<file path="src/rtl/alu_sequencer.sv">
// Fetch/decode/execute/writeback controller driving an external 32-bit ALU.
// Owns pc, a 16x32 register file and the F1/F2 flags; minimum 4 cycles per instruction.
module alu_sequencer #(
    parameter int BRANCH_REG    = 8,
    parameter int FETCH_TIMEOUT = 255
) (
    input  logic        clock,
    input  logic        reset_n,
    input  logic        start,
    input  logic [31:0] start_pc,
    output logic        imem_req,
    output logic [31:0] imem_addr,
    input  logic        imem_ack,
    input  logic [31:0] imem_rdata,
    output logic        alu_en,
    output logic [5:0]  alu_op,
    output logic [31:0] alu_a,
    output logic [31:0] alu_b,
    output logic [15:0] alu_value,
    output logic        alu_highlow,
    output logic        alu_f1,
    output logic        alu_f2,
    input  logic [31:0] alu_c,
    input  logic        alu_f3,
    output logic [31:0] pc,
    output logic        busy,
    output logic        halted,
    output logic        fault,
    output logic        retire
);
    localparam logic [2:0] S_IDLE   = 3'd0;
    localparam logic [2:0] S_FETCH  = 3'd1;
    localparam logic [2:0] S_DECODE = 3'd2;
    localparam logic [2:0] S_EXEC   = 3'd3;
    localparam logic [2:0] S_WB     = 3'd4;
    localparam logic [2:0] S_HALT   = 3'd5;

    localparam int         TW = (FETCH_TIMEOUT < 2) ? 1 : $clog2(FETCH_TIMEOUT + 1);
    localparam logic [3:0] BR = 4'(BRANCH_REG);

    logic [2:0]    state;
    logic [31:0]   instr;
    logic [31:0]   rf [16];
    logic          f1, f2;
    logic [TW-1:0] tcnt;
    logic [31:0]   res_c;
    logic          res_f;

    logic [5:0]  op;
    logic [3:0]  rd, ra, rb;
    logic [15:0] imm;

    assign op  = instr[31:26];
    assign rd  = instr[25:22];
    assign ra  = instr[21:18];
    assign rb  = instr[17:14];
    assign imm = instr[15:0];

    // Handshake and status outputs decode straight from state so reset kills them at once.
    assign imem_req  = (state == S_FETCH);
    assign imem_addr = pc;
    assign alu_en    = (state == S_EXEC);
    assign alu_op    = op;
    assign alu_f1    = f1;
    assign alu_f2    = f2;
    assign busy      = (state != S_IDLE) && (state != S_HALT);
    assign halted    = (state == S_HALT);
    assign retire    = (state == S_WB);

    always_ff @(posedge clock or negedge reset_n) begin
        if (!reset_n) begin
            state       <= S_IDLE;
            pc          <= 32'd0;
            instr       <= 32'd0;
            f1          <= 1'b0;
            f2          <= 1'b0;
            fault       <= 1'b0;
            tcnt        <= '0;
            res_c       <= 32'd0;
            res_f       <= 1'b0;
            alu_a       <= 32'd0;
            alu_b       <= 32'd0;
            alu_value   <= 16'd0;
            alu_highlow <= 1'b0;
            for (int i = 0; i < 16; i++) rf[i] <= 32'd0;
        end else begin
            case (state)
                S_IDLE, S_HALT: begin
                    if (start) begin
                        state <= S_FETCH;
                        pc    <= start_pc;
                        fault <= 1'b0;
                        tcnt  <= '0;
                    end
                end
                S_FETCH: begin
                    if (imem_ack) begin
                        instr <= imem_rdata;
                        state <= S_DECODE;
                    end else if (tcnt == TW'(FETCH_TIMEOUT - 1)) begin
                        fault <= 1'b1;
                        state <= S_HALT;
                    end else begin
                        tcnt <= tcnt + TW'(1);
                    end
                end
                S_DECODE: begin
                    alu_a       <= 32'd0;
                    alu_b       <= 32'd0;
                    alu_value   <= 16'd0;
                    alu_highlow <= 1'b0;
                    if (op <= 6'd3 || (op >= 6'd8 && op <= 6'd10)) begin
                        alu_a <= rf[ra];
                        alu_b <= rf[rb];
                    end else if (op == 6'd4 || op == 6'd7) begin
                        alu_a <= rf[ra];
                    end else if (op == 6'd5 || op == 6'd6) begin
                        alu_a       <= rf[rd];
                        alu_value   <= imm;
                        alu_highlow <= (op == 6'd6);
                    end
                    if (op == 6'd63) begin
                        state <= S_HALT;
                    end else if (op >= 6'd16) begin
                        fault <= 1'b1;
                        state <= S_HALT;
                    end else begin
                        state <= S_EXEC;
                    end
                end
                S_EXEC: begin
                    res_c <= alu_c;
                    res_f <= alu_f3;
                    state <= S_WB;
                end
                S_WB: begin
                    if (op <= 6'd7 && rd != 4'd0) rf[rd] <= res_c;
                    if (op >= 6'd8 && op <= 6'd13) begin
                        f2 <= f1;
                        f1 <= res_f;
                    end
                    if (op == 6'd14 || (op == 6'd15 && f1)) pc <= rf[BR];
                    else                                    pc <= pc + 32'd1;
                    tcnt  <= '0;
                    state <= S_FETCH;
                end
                default: state <= S_IDLE;
            endcase
        end
    end
endmodule
</file>
<file path="config.mk">
export PLATFORM = ihp-sg13g2
export DESIGN_NAME = alu_sequencer
export DESIGN_NICKNAME = d
export VERILOG_FILES = /design/src/rtl/alu_sequencer.sv
export SDC_FILE = /design/constraint.sdc
export NUM_CORES = 1
export LEC_CHECK = 0
export BUFFER_PORTS_ARGS = -buffer_cell sg13g2_buf_2
export CORE_UTILIZATION = 50
export CTS_CLUSTER_SIZE = 7
export DETAILED_ROUTE_END_ITERATION = 8
export PLACE_DENSITY = 0.79
export SYNTH_ARGS = -nofsm -noshare
export SYNTH_HDL_FRONTEND = slang
export SYNTH_SLANG_ARGS = --single-unit
</file>
<file path="constraint.sdc">
create_clock -name clock -period 1.4 [get_ports clock]
set_clock_uncertainty 0.15 [all_clocks]
set_input_delay 0.07 -clock clock [delete_from_list [all_inputs] [get_ports clock]]
set_output_delay 0.07 -clock clock [all_outputs]
set_load 0.1 [all_outputs]
</file>
# Word level (Yosys, flattened, before mapping)
# Cells that the tools add are included.
word_totals:
  register_bits: 704
  inputBits: 101
  wordCells: 130
classes:
  add_sub_neg: 2
  order_cmp: 10
  n_eq_ne: 21
  mux: 41
  bitwise: 3
  n_reduce_logical: 24
op_table:
  columns: ["cell", "n"]
  rows:
  - ["512-bit bitwise mux", 1]
  - ["32-bit 2-to-1 mux", 13]
  - ["32-bit binary-select mux with 4-bit select", 3]
  - ["32-bit demux with 4-bit select", 1]
  - ["32-bit case mux with 2 select lines", 1]
  - ["16-bit 2-to-1 mux", 3]
  - ["32-bit by 1-bit adder with 32-bit output (second input constant)", 1]
  - ["6-bit by 3-bit == test with 1-bit output (second input constant)", 4]
  - ["8-bit 2-to-1 mux", 3]
  - ["8-bit case mux with 3 select lines", 1]
  - ["5-bit >= comparator (second input constant)", 3]
  - ["3-bit 2-to-1 mux", 5]
  - ["4-bit inverter with 5-bit output", 3]
  - ["3-bit case mux with 5 select lines", 1]
  - ["6-bit by 4-bit == test with 1-bit output (second input constant)", 2]
  - ["6-bit by 4-bit <= comparator with 1-bit output (second input constant)", 2]
  - ["2-bit != test (second input constant)", 5]
  - ["2-bit AND reduction", 5]
  - ["3-bit nonzero test", 3]
  - ["8-bit by 1-bit adder with 8-bit output (second input constant)", 1]
  - ["8-bit == test (second input constant)", 1]
  - ["1-bit 2-to-1 mux", 8]
  - ["3-bit by 2-bit == test with 1-bit output (second input constant)", 2]
  - ["3-bit == test (second input constant)", 2]
  - ["19 further kinds", 27]

# Longest topological paths before layout
# Gate-level depths: netlist (run 1).
depth:
  word_depth: 7
  ltp_mapped: 11
  depth_no_buf: 6

# Least setup slack after synthesis (run 1)
# Ideal clock, no wire load.
synth_path:
  path_kind: "register to register"
  startpoint: "reg pc[10] (netlist: imem_addr[10])"
  endpoint: "reg pc[31] (netlist: imem_addr[31])"
  setup_ns: 0.116
  arrival_time_ns: 1.536
  required_ns: 1.134
  slack_ns: -0.401
  stages_incl_launch_ff: 10
  path_buffers: 4
  period_less_slack_ns: 1.801
  path_cell_list: "dfrbpq_1 -> buf_2 -> nand4_1 -> buf_2 -> nor4_1 -> buf_2 -> and4_1 -> buf_2 -> and4_1 -> or3_1"
synth_between:
  elab_chain_len: 3
synth_lines:
  columns: ["element", "line", "source"]
  rows:
  - ["start: declaration", "25", "output logic [31:0] pc,"]
  - ["start signal: assignment", "91", "pc <= start_pc;"]
  - ["start signal: assignment", "142", "if (op == 6'd14 || (op == 6'd15 && f1)) pc <= rf[BR];"]
  - ["start signal: assignment", "143", "else pc <= pc + 32'd1;"]
  - ["32-bit by 1-bit adder with 32-bit output", "143", null]
  - ["32-bit 2-to-1 mux", "142", null]
  - ["32-bit case mux with 2 select lines", "87", "case (state)"]
# Every way passes these cells.
# A chain may end at the register's enable or synchronous reset.

# Worst setup path after layout (run 1)
layout_path:
  startpoint: "reg instr[30]"
  endpoint: "reg rf[343] in the netlist's numbering"
layout_between:
  elab_chain_len: 3
layout_lines:
  columns: ["element", "line", "source"]
  rows:
  - ["start: declaration", "42", "logic [31:0] instr;"]
  - ["start signal: assignment", "98", "instr <= imem_rdata;"]
  - ["6-bit by 3-bit <= comparator with 1-bit output", "137", "if (op <= 6'd7 && rd != 4'd0) rf[rd] <= res_c;"]
  - ["1-bit logical AND", "137", null]
  - ["2-bit AND reduction (no source line)", null, null]
  - ["end signal: indexed assignment", "137", null]
  - ["end: declaration", "43", "logic [31:0] rf [16];"]
# Every way passes these cells.

==> impl_summary.log, run 1 <==
INFO  metric die_area = 170000 µm²
INFO  metric drt-vias-per-instance = 8.24
INFO  metric actual_transition_at_the_worst_max_transition_pin = 0.340 ns
INFO  metric place_area = 79700 µm²
INFO  metric rows = 99
INFO  metric worst_hold_startpoint = imem_rdata[14]
INFO  metric syn-cell-area = 71000 µm²
INFO  metric layout_min_cycle_time = 1.70 ns
INFO  metric cts_root_buffer = buf_16
INFO  metric antenna_left = 0
INFO  metric final_cell_mix = mux2_1 (707), dfrbpq_1 (634), buf_1 (432)
INFO  metric ctsLongestPathBuffers = 3
INFO  metric timing_hold_violations_final = 0
INFO  metric grt.overflow.total = 0
INFO  metric failed_checks = fanout limit, setup timing
INFO  metric yosys_most_used_dff = dfrbpq_1
INFO  metric antenna_cells = 0
INFO  metric hpwl = 136000 µm
INFO  metric leakage = 4110 nW
INFO  metric critical_path_required = 1.48 ns
INFO  metric avgRoutedWirePerCell = 50.4 µm
INFO  metric grt_start_max_net_pins = 17
INFO  metric dr.pass1.iters = 5
INFO  metric post_synth.cell_area_avg = 22.4 µm²
INFO  metric max_clock_freq = 0.589 GHz
INFO  metric drv_cap = 0
INFO  metric rsz0062_at_grt = true
INFO  metric initial_antenna_violation_count = 0
INFO  metric routabilityCongestion = 0.525
INFO  metric ys_ff_latch = 672
INFO  metric synth.yosys.warnings = 1
INFO  metric ctsHtreeMaxLevel = 4
INFO  metric design.final.nets = 4219
INFO  metric final-max-slew-violation-count = 0
INFO  metric hold_class = in2reg
INFO  metric number_of_global_route_vias_before_repair = 31.7k
INFO  metric crit_arrival = 1.78 ns
INFO  metric insertion_delay_of_the_later_clocked_pin_in_the_worst_skew_pair = 0.36 ns
INFO  metric number_of_max_fanout_violations_in_the_final_report = 1
INFO  metric timing.slew.headroom = 86.5%
INFO  metric area_growth_syn_to_layout = 28.3%
INFO  metric initial_utilization = 50.4%
INFO  metric timing.setup.critical_path_class = reg2reg
INFO  metric synth_cells = 3167
INFO  metric worst-r2r-cell-count = 10
INFO  metric timing.hold.worst_endpoint = instr[14]
INFO  metric die_height = 412 µm
INFO  metric min_path_cells = 3
INFO  metric crit-reg2reg-capture = rf[343]
INFO  metric fraction_of_layout_cells_with_a_size_suffix_above_1 = 25.3%
INFO  metric wire_length_of_the_first_global_routing_pass = 274000 µm
INFO  metric drc_errors = 0
INFO  metric vias = 34.0k
INFO  metric status = complete, but fails checks
INFO  metric drt-initial-drc-count = 4024
INFO  metric design_area = 91100 µm²
INFO  metric clk_pin_slew_worst_paths = 0.03 ns
INFO  metric synth.net_count = 3268
INFO  metric nWellTaps = 0
INFO  metric fp.coreArea = 141000 µm²
INFO  metric critical_path.startpoint_type = flop
INFO  metric buffer_ports.inserted = 259
INFO  metric power.density = 1060 nW/µm²
INFO  metric timing.reg2reg.setup_slack = -0.30 ns
INFO  metric timing.final.ws_setup = -0.297 ns
INFO  metric track_usage = 14.0%
INFO  metric cts_made_buffers = 113
INFO  metric cts_tree = done
INFO  metric synth_sequential_area_ratio = 46.4%
INFO  metric setup_viol = 611
INFO  metric boundaryPins = 260
INFO  metric period_share = 121%
INFO  metric sum_of_routed_wire_length_over_all_layers = 208000 µm
INFO  metric end_kind = flop
INFO  metric die_width = 412 µm
INFO  metric worst-path-max-fanout = 4
INFO  metric netlist-cell-type-count = 36
INFO  metric most_common_cell_after_layout_fill_and_taps_aside = mux2_1
INFO  metric clock_sinks = 672
INFO  metric crit-reg2reg-launch = instr[30]
INFO  metric vdd_ir_drop_max = 0.0261 V
INFO  metric total_power = 96.6 mW
## cell type report
cell class / count / area (µm²)
Fill cell: 5535 / 49700
Multi-Input combinational cell: 1955 / 33800
Sequential cell: 672 / 33000
Timing Repair Buffer: 1299 / 18700
Clock buffer: 127 / 5230
Inverter: 77 / 441
## report_power, final
part	switching (mW)	internal [mW]
registers	3.33	31.8
logic	21.4	21.9
clock network	6.40	11.8
## state kept, by name (all words and copies together) (netlist names), 8 cells and up
signal / count
rf: 480
alu_a: 32
alu_b: 32
imem_addr: 32
instr: 32
res_c: 32
alu_value: 16
tcnt: 8
## critical path, stage by stage (launching register included)
cell	delay, ns
dfrbpq_2	0.19
or2_2	0.19
buf_4	0.11
nor4_2	0.15
buf_2	0.14
buf_1	0.10
nand2_2	0.09
buf_8	0.12
buf_1	0.10
buf_8	0.09
mux2_1	0.14
## synth_stat cells, types with 9 or more instances
master,number,area (µm²)
a21o_1,9,114
a21oi_1,19,172
a221oi_1,103,1500
a22oi_1,103,1120
and2_1,50,454
and4_1,10,145
buf_1,265,1920
buf_2,116,1050
buf_4,46,668
buf_8,36,849
dfrbpq_1,672,32900
inv_1,76,414
mux2_1,707,12800
mux4_1,288,11000
nand2_1,106,769
nand2b_1,16,145
nand3_1,56,508
nand3b_1,14,178
nand4_1,21,229
nor2_1,178,1290
nor2b_1,37,336
nor3_1,53,481
nor4_1,42,457
o21ai_1,101,916
## how the worst max path moves through the flow
| stage | startpoint | to | slack [ns] | cells past startpoint |
|---|---|---|---|---|
| CTS | state[2] | rf[248] | -0.14 | 9 |
| floorplan | imem_addr[5] | imem_addr[26] | -0.15 | 8 |
| global placement | state[2] | rf[260] | -0.20 | 7 |
| detailed placement | state[2] | rf[260] | -0.23 | 7 |
| global route | state[2] | rf[343] | -0.30 | 10 |
| finish | instr[30] | rf[343] | -0.30 | 10 |
## per-stage QoR
stage	instances	hold slack (ns)	setup TNS, ns	worst slack [ns]	util [%]
finish	4130	0.129	-103.36	-0.297	64.7
global route	4130	0.0283	-121.20	-0.301	64.7
CTS	4076	0.0543	-36.27	-0.137	63.3
detailed placement	3787	0.0997	-48.01	-0.230	56.6
global placement	3782	0.101	-29.82	-0.195	56.6
floorplan	3167	0.0156	-1.19	-0.149	-
## repair_timing
item                                   in CTS  in global routing
endpoints found under the hold margin     101                  0
setup endpoints to repair                 622                614
pin swaps                                  47                109
gates resized for setup                   217                189
setup buffers                              64                 62
hold buffers                              100                  0
## metal layers
layer	share of wire [%]	global-route usage (%)	wire length [µm]
Metal4	13	1.83	26100
Metal2	47	34.4	97300
Metal5	0.44	0.116	910
Metal3	40	21.2	83900
## kinds of logic after synthesis
logic type	synth area share (%)
buf+inv	6.92
compound gates	5.37
flops	46.4
xor+xnor	0.266
simple gates	7.56
mux	33.5
(Power assumes the default switching activity.)
==> run 2: changes to the inputs <==
--- a/config.mk
+++ b/config.mk
@@ -9,7 +9,7 @@
 export CORE_UTILIZATION = 50
 export CTS_CLUSTER_SIZE = 7
 export DETAILED_ROUTE_END_ITERATION = 8
-export PLACE_DENSITY = 0.79
+export PLACE_DENSITY = 0.69
 export SYNTH_ARGS = -nofsm -noshare
 export SYNTH_HDL_FRONTEND = slang
 export SYNTH_SLANG_ARGS = --single-unit
==> constraint.sdc (replaced) <==
create_clock -name clock -period 1.4 [get_ports clock]
set_clock_uncertainty 0.15 [all_clocks]
set_input_delay 0.14 -clock clock [delete_from_list [all_inputs] [get_ports clock]]
set_output_delay 0.14 -clock clock [all_outputs]
set_load 0.1 [all_outputs]
==> impl_summary.log, run 2 (synthesis gave the netlist of run 1 again) <==
INFO  metric status = complete, but fails checks (unchanged)
INFO  metric failed_checks = fanout limit, setup timing (unchanged)
INFO  metric initial_utilization = 50.4% (unchanged)
INFO  metric top_usage_layer = Metal2 (unchanged)
INFO  metric crit_arrival = 1.72 ns (was 1.78 ns)
INFO  metric drt-vias-per-instance = 7.82 (was 8.24)
INFO  metric crit-reg2reg-launch = state[2] (was instr[30])
INFO  metric most_common_cell_after_layout_fill_and_taps_aside = mux2_1 (unchanged)
INFO  metric critical_path.startpoint_type = flop (unchanged)
INFO  metric pre_cts_ws = -0.220 ns (was -0.230 ns)
INFO  metric setup_viol = 590 (was 611)
INFO  metric post-place-cells = 3769 (was 3787)
INFO  metric max_clock_freq = 0.608 GHz (was 0.589 GHz)
INFO  metric worst-r2r-cell-count = 9 (was 10)
INFO  metric register_area = 33000 µm² (unchanged)
INFO  metric nWellTaps = 0 (unchanged)
INFO  metric grt_start_max_net_pins = 17 (unchanged)
INFO  metric metal4_usage = 1.16% (was 1.83%)
INFO  metric leakage = 3980 nW (was 4110 nW)
INFO  metric drc_errors = 0 (unchanged)
INFO  metric number_of_flip_flops_under_the_largest_register_name = 480 (unchanged)
INFO  metric rows = 99 (unchanged)
INFO  metric vias = 32.2k (was 34.0k)
INFO  metric avgRoutedWirePerCell = 47.0 µm (was 50.4 µm)
INFO  metric cts_root_buffer = buf_16 (unchanged)
INFO  metric global_route.usage.metal3 = 21.7% (was 21.2%)
INFO  metric vdd_ir_drop_max = 0.0353 V (was 0.0261 V)
INFO  metric timing.setup.critical_path_class = reg2reg (unchanged)
INFO  metric drv_cap = 0 (unchanged)
INFO  metric critical_path_cell_count = 9 (was 10)
INFO  metric worst-path-max-fanout = 8 (was 4)
INFO  metric layout_min_cycle_time = 1.64 ns (was 1.70 ns)
INFO  metric cts_made_buffers = 113 (unchanged)
INFO  metric timing.slew.headroom = 88.5% (was 86.5%)
INFO  metric sum_of_routed_wire_length_over_all_layers = 194000 µm (was 208000 µm)
INFO  metric final.setup.tns = -87.06 ns (was -103.36 ns)
INFO  metric hpwl = 143000 µm (was 136000 µm)
INFO  metric crit-reg2reg-capture = rf[279] (was rf[343])
INFO  metric ctsHtreeMaxLevel = 4 (unchanged)
INFO  metric area_growth_syn_to_layout = 31.2% (was 28.3%)
INFO  metric fraction_of_layout_cells_with_a_size_suffix_above_1 = 26.8% (was 25.3%)
INFO  metric slowest_stage = dfrbpq_1 (was dfrbpq_2)
INFO  metric critical_path_required = 1.47 ns (was 1.48 ns)
INFO  metric ctsLongestPathBuffers = 3 (unchanged)
INFO  metric timing.hold.worst_endpoint = imem_addr[31] (was instr[14])
INFO  metric wire_length_of_the_first_global_routing_pass = 274000 µm (about the same)
INFO  metric drt-initial-drc-count = 2838 (was 4024)
INFO  metric final-max-slew-violation-count = 0 (unchanged)
INFO  metric die_height = 412 µm (unchanged)
INFO  metric boundaryPins = 260 (unchanged)
INFO  metric fp.coreArea = 141000 µm² (unchanged)
INFO  metric dominant_cell_type_by_count_on_the_critical_path = buf_8
INFO  metric hold_class = in2reg (unchanged)
INFO  metric routabilityCongestion = 0.534 (was 0.525)
INFO  metric max_stage_delay = 0.19 ns (about the same)
INFO  metric worst_hold_startpoint = start_pc[31] (was imem_rdata[14])
INFO  metric cpLargestDelayFamily = simple AND/OR/NAND/NOR gates (was buffers and inverters)
INFO  metric number_of_global_route_vias_before_repair = 31.9k (was 31.7k)
INFO  metric layout.cells.non_filler = 4122 (was 4130)
INFO  metric antenna_cells = 0 (unchanged)
INFO  metric dr.pass1.iters = 5 (unchanged)
INFO  metric place_area = 80400 µm² (was 79700 µm²)
INFO  metric cts_tree = done (unchanged)
INFO  metric crit_buf_inv = 4 (was 6)
INFO  metric number_of_max_fanout_violations_in_the_final_report = 1 (unchanged)
INFO  metric final_cell_mix = mux2_1 (707), dfrbpq_1 (634), buf_2 (395) (was mux2_1 (707), dfrbpq_1 (634), buf_1 (432))
INFO  metric timing_hold_violations_final = 0 (unchanged)
INFO  metric multi_input_gate_area = 33900 µm² (was 33800 µm²)
INFO  metric track_usage = 14.0% (unchanged)
INFO  metric rsz0062_at_grt = true (unchanged)
INFO  metric grt.overflow.total = 0 (unchanged)
INFO  metric cp_cell_sequence = nor2b_2, nand2_2, buf_8, nor4_2, buf_1, nand3_1, buf_8, buf_16, mux2_1 (was or2_2, buf_4, nor4_2, buf_2, buf_1, nand2_2, buf_8, buf_1, buf_8, mux2_1)
INFO  metric end_kind = flop (unchanged)
INFO  metric design.final.nets = 4211 (was 4219)
INFO  metric insertion_delay_of_the_later_clocked_pin_in_the_worst_skew_pair = 0.35 ns (was 0.36 ns)
INFO  metric clk_pin_slew_worst_paths = 0.02 ns (was 0.03 ns)
INFO  metric power.density = 1040 nW/µm² (was 1060 nW/µm²)
INFO  metric die_area = 170000 µm² (unchanged)
INFO  metric timing.reg2reg.setup_slack = -0.24 ns (was -0.30 ns)
INFO  metric clock_sinks = 672 (unchanged)
INFO  metric gr-usage-metal2 = 34.6% (was 34.4%)
INFO  metric fillerInstances = 5707 (was 5535)
INFO  metric hold_slack = 0.0827 ns (was 0.129 ns)
INFO  metric actual_transition_at_the_worst_max_transition_pin = 0.288 ns (was 0.340 ns)
INFO  metric buffer_ports.inserted = 259 (unchanged)
INFO  metric max_flop_register = rf (unchanged)
INFO  metric min_path_cells = 5 (was 3)
INFO  metric timing.final.ws_setup = -0.244 ns (was -0.297 ns)
INFO  metric period_share = 117% (was 121%)
INFO  metric initial_antenna_violation_count = 0 (unchanged)
INFO  metric antenna_left = 0 (unchanged)
INFO  metric die_width = 412 µm (unchanged)
INFO  metric design_area = 93200 µm² (was 91100 µm²)
[run 2: cell count changes in the layout (fill, tap and decap cells not counted), moves of 8 or more]
cell    before  now
nor2_2      11   22
buf_4       83   67
buf_1      432  377
buf_2      387  395
nor2_1     170  159
buf_16     202  258
[run 2: worst max path at each step]
stage	slack [ns]	endpoint	start
after global routing	-0.30	rf[235]	state[2]
final	-0.24	rf[279]	state[2]
after CTS	-0.11	busy	state[2]
after detailed placement	-0.22	rf[455]	state[2]
after global placement	-0.21	rf[468]	state[2]
after floorplan	-0.15	imem_addr[26]	imem_addr[5]
[run 2: worst reg2reg max path, stage delays in order, from the launching register on]
cell      delay (ns)
dfrbpq_1        0.19
nor2b_2         0.14
nand2_2         0.08
buf_8           0.10
nor4_2          0.16
buf_1           0.11
nand3_1         0.14
buf_8           0.18
buf_16          0.12
mux2_1          0.15
[run 2: power by group]
group	switching (mW)	internal, mW
clock	6.18	11.8
sequential	3.13	31.8
combinational	20.9	23.1
[run 2: timing repair]
| item | CTS | global route |
|---|---|---|
| endpoints found under the hold margin | 100 | 0 |
| endpoints found under the setup margin | 605 | 633 |
| setup buffers | 69 | 72 |
| hold buffers | 99 | 0 |
| resized for setup | 278 | 226 |
| pin swaps | 55 | 116 |
[run 2: layer usage]
metal	vias up	wire [µm]	share of wire, %
Metal1	14500	-	-
Metal2	15900	97200	50
Metal3	1817	81700	42
Metal4	36	14600	7.5
Metal5	-	294	0.15
[run 2: layout make-up]
cell class	instances	share of cell area, %
Clock buffer	127	5.61
Inverter	77	0.471
Multi-Input combinational cell	1955	36.4
Sequential cell	672	35.4
Timing Repair Buffer	1291	22.1
[run 2: per-stage QoR]
step	utilization, %	total power [mW]
2_1_floorplan	-	61.1
3_3_place_gp	57.1	73.8
3_5_place_dp	57.1	74.6
4_1_cts	64.4	94.1
5_1_grt	66.2	99.3
6_report	66.2	96.9
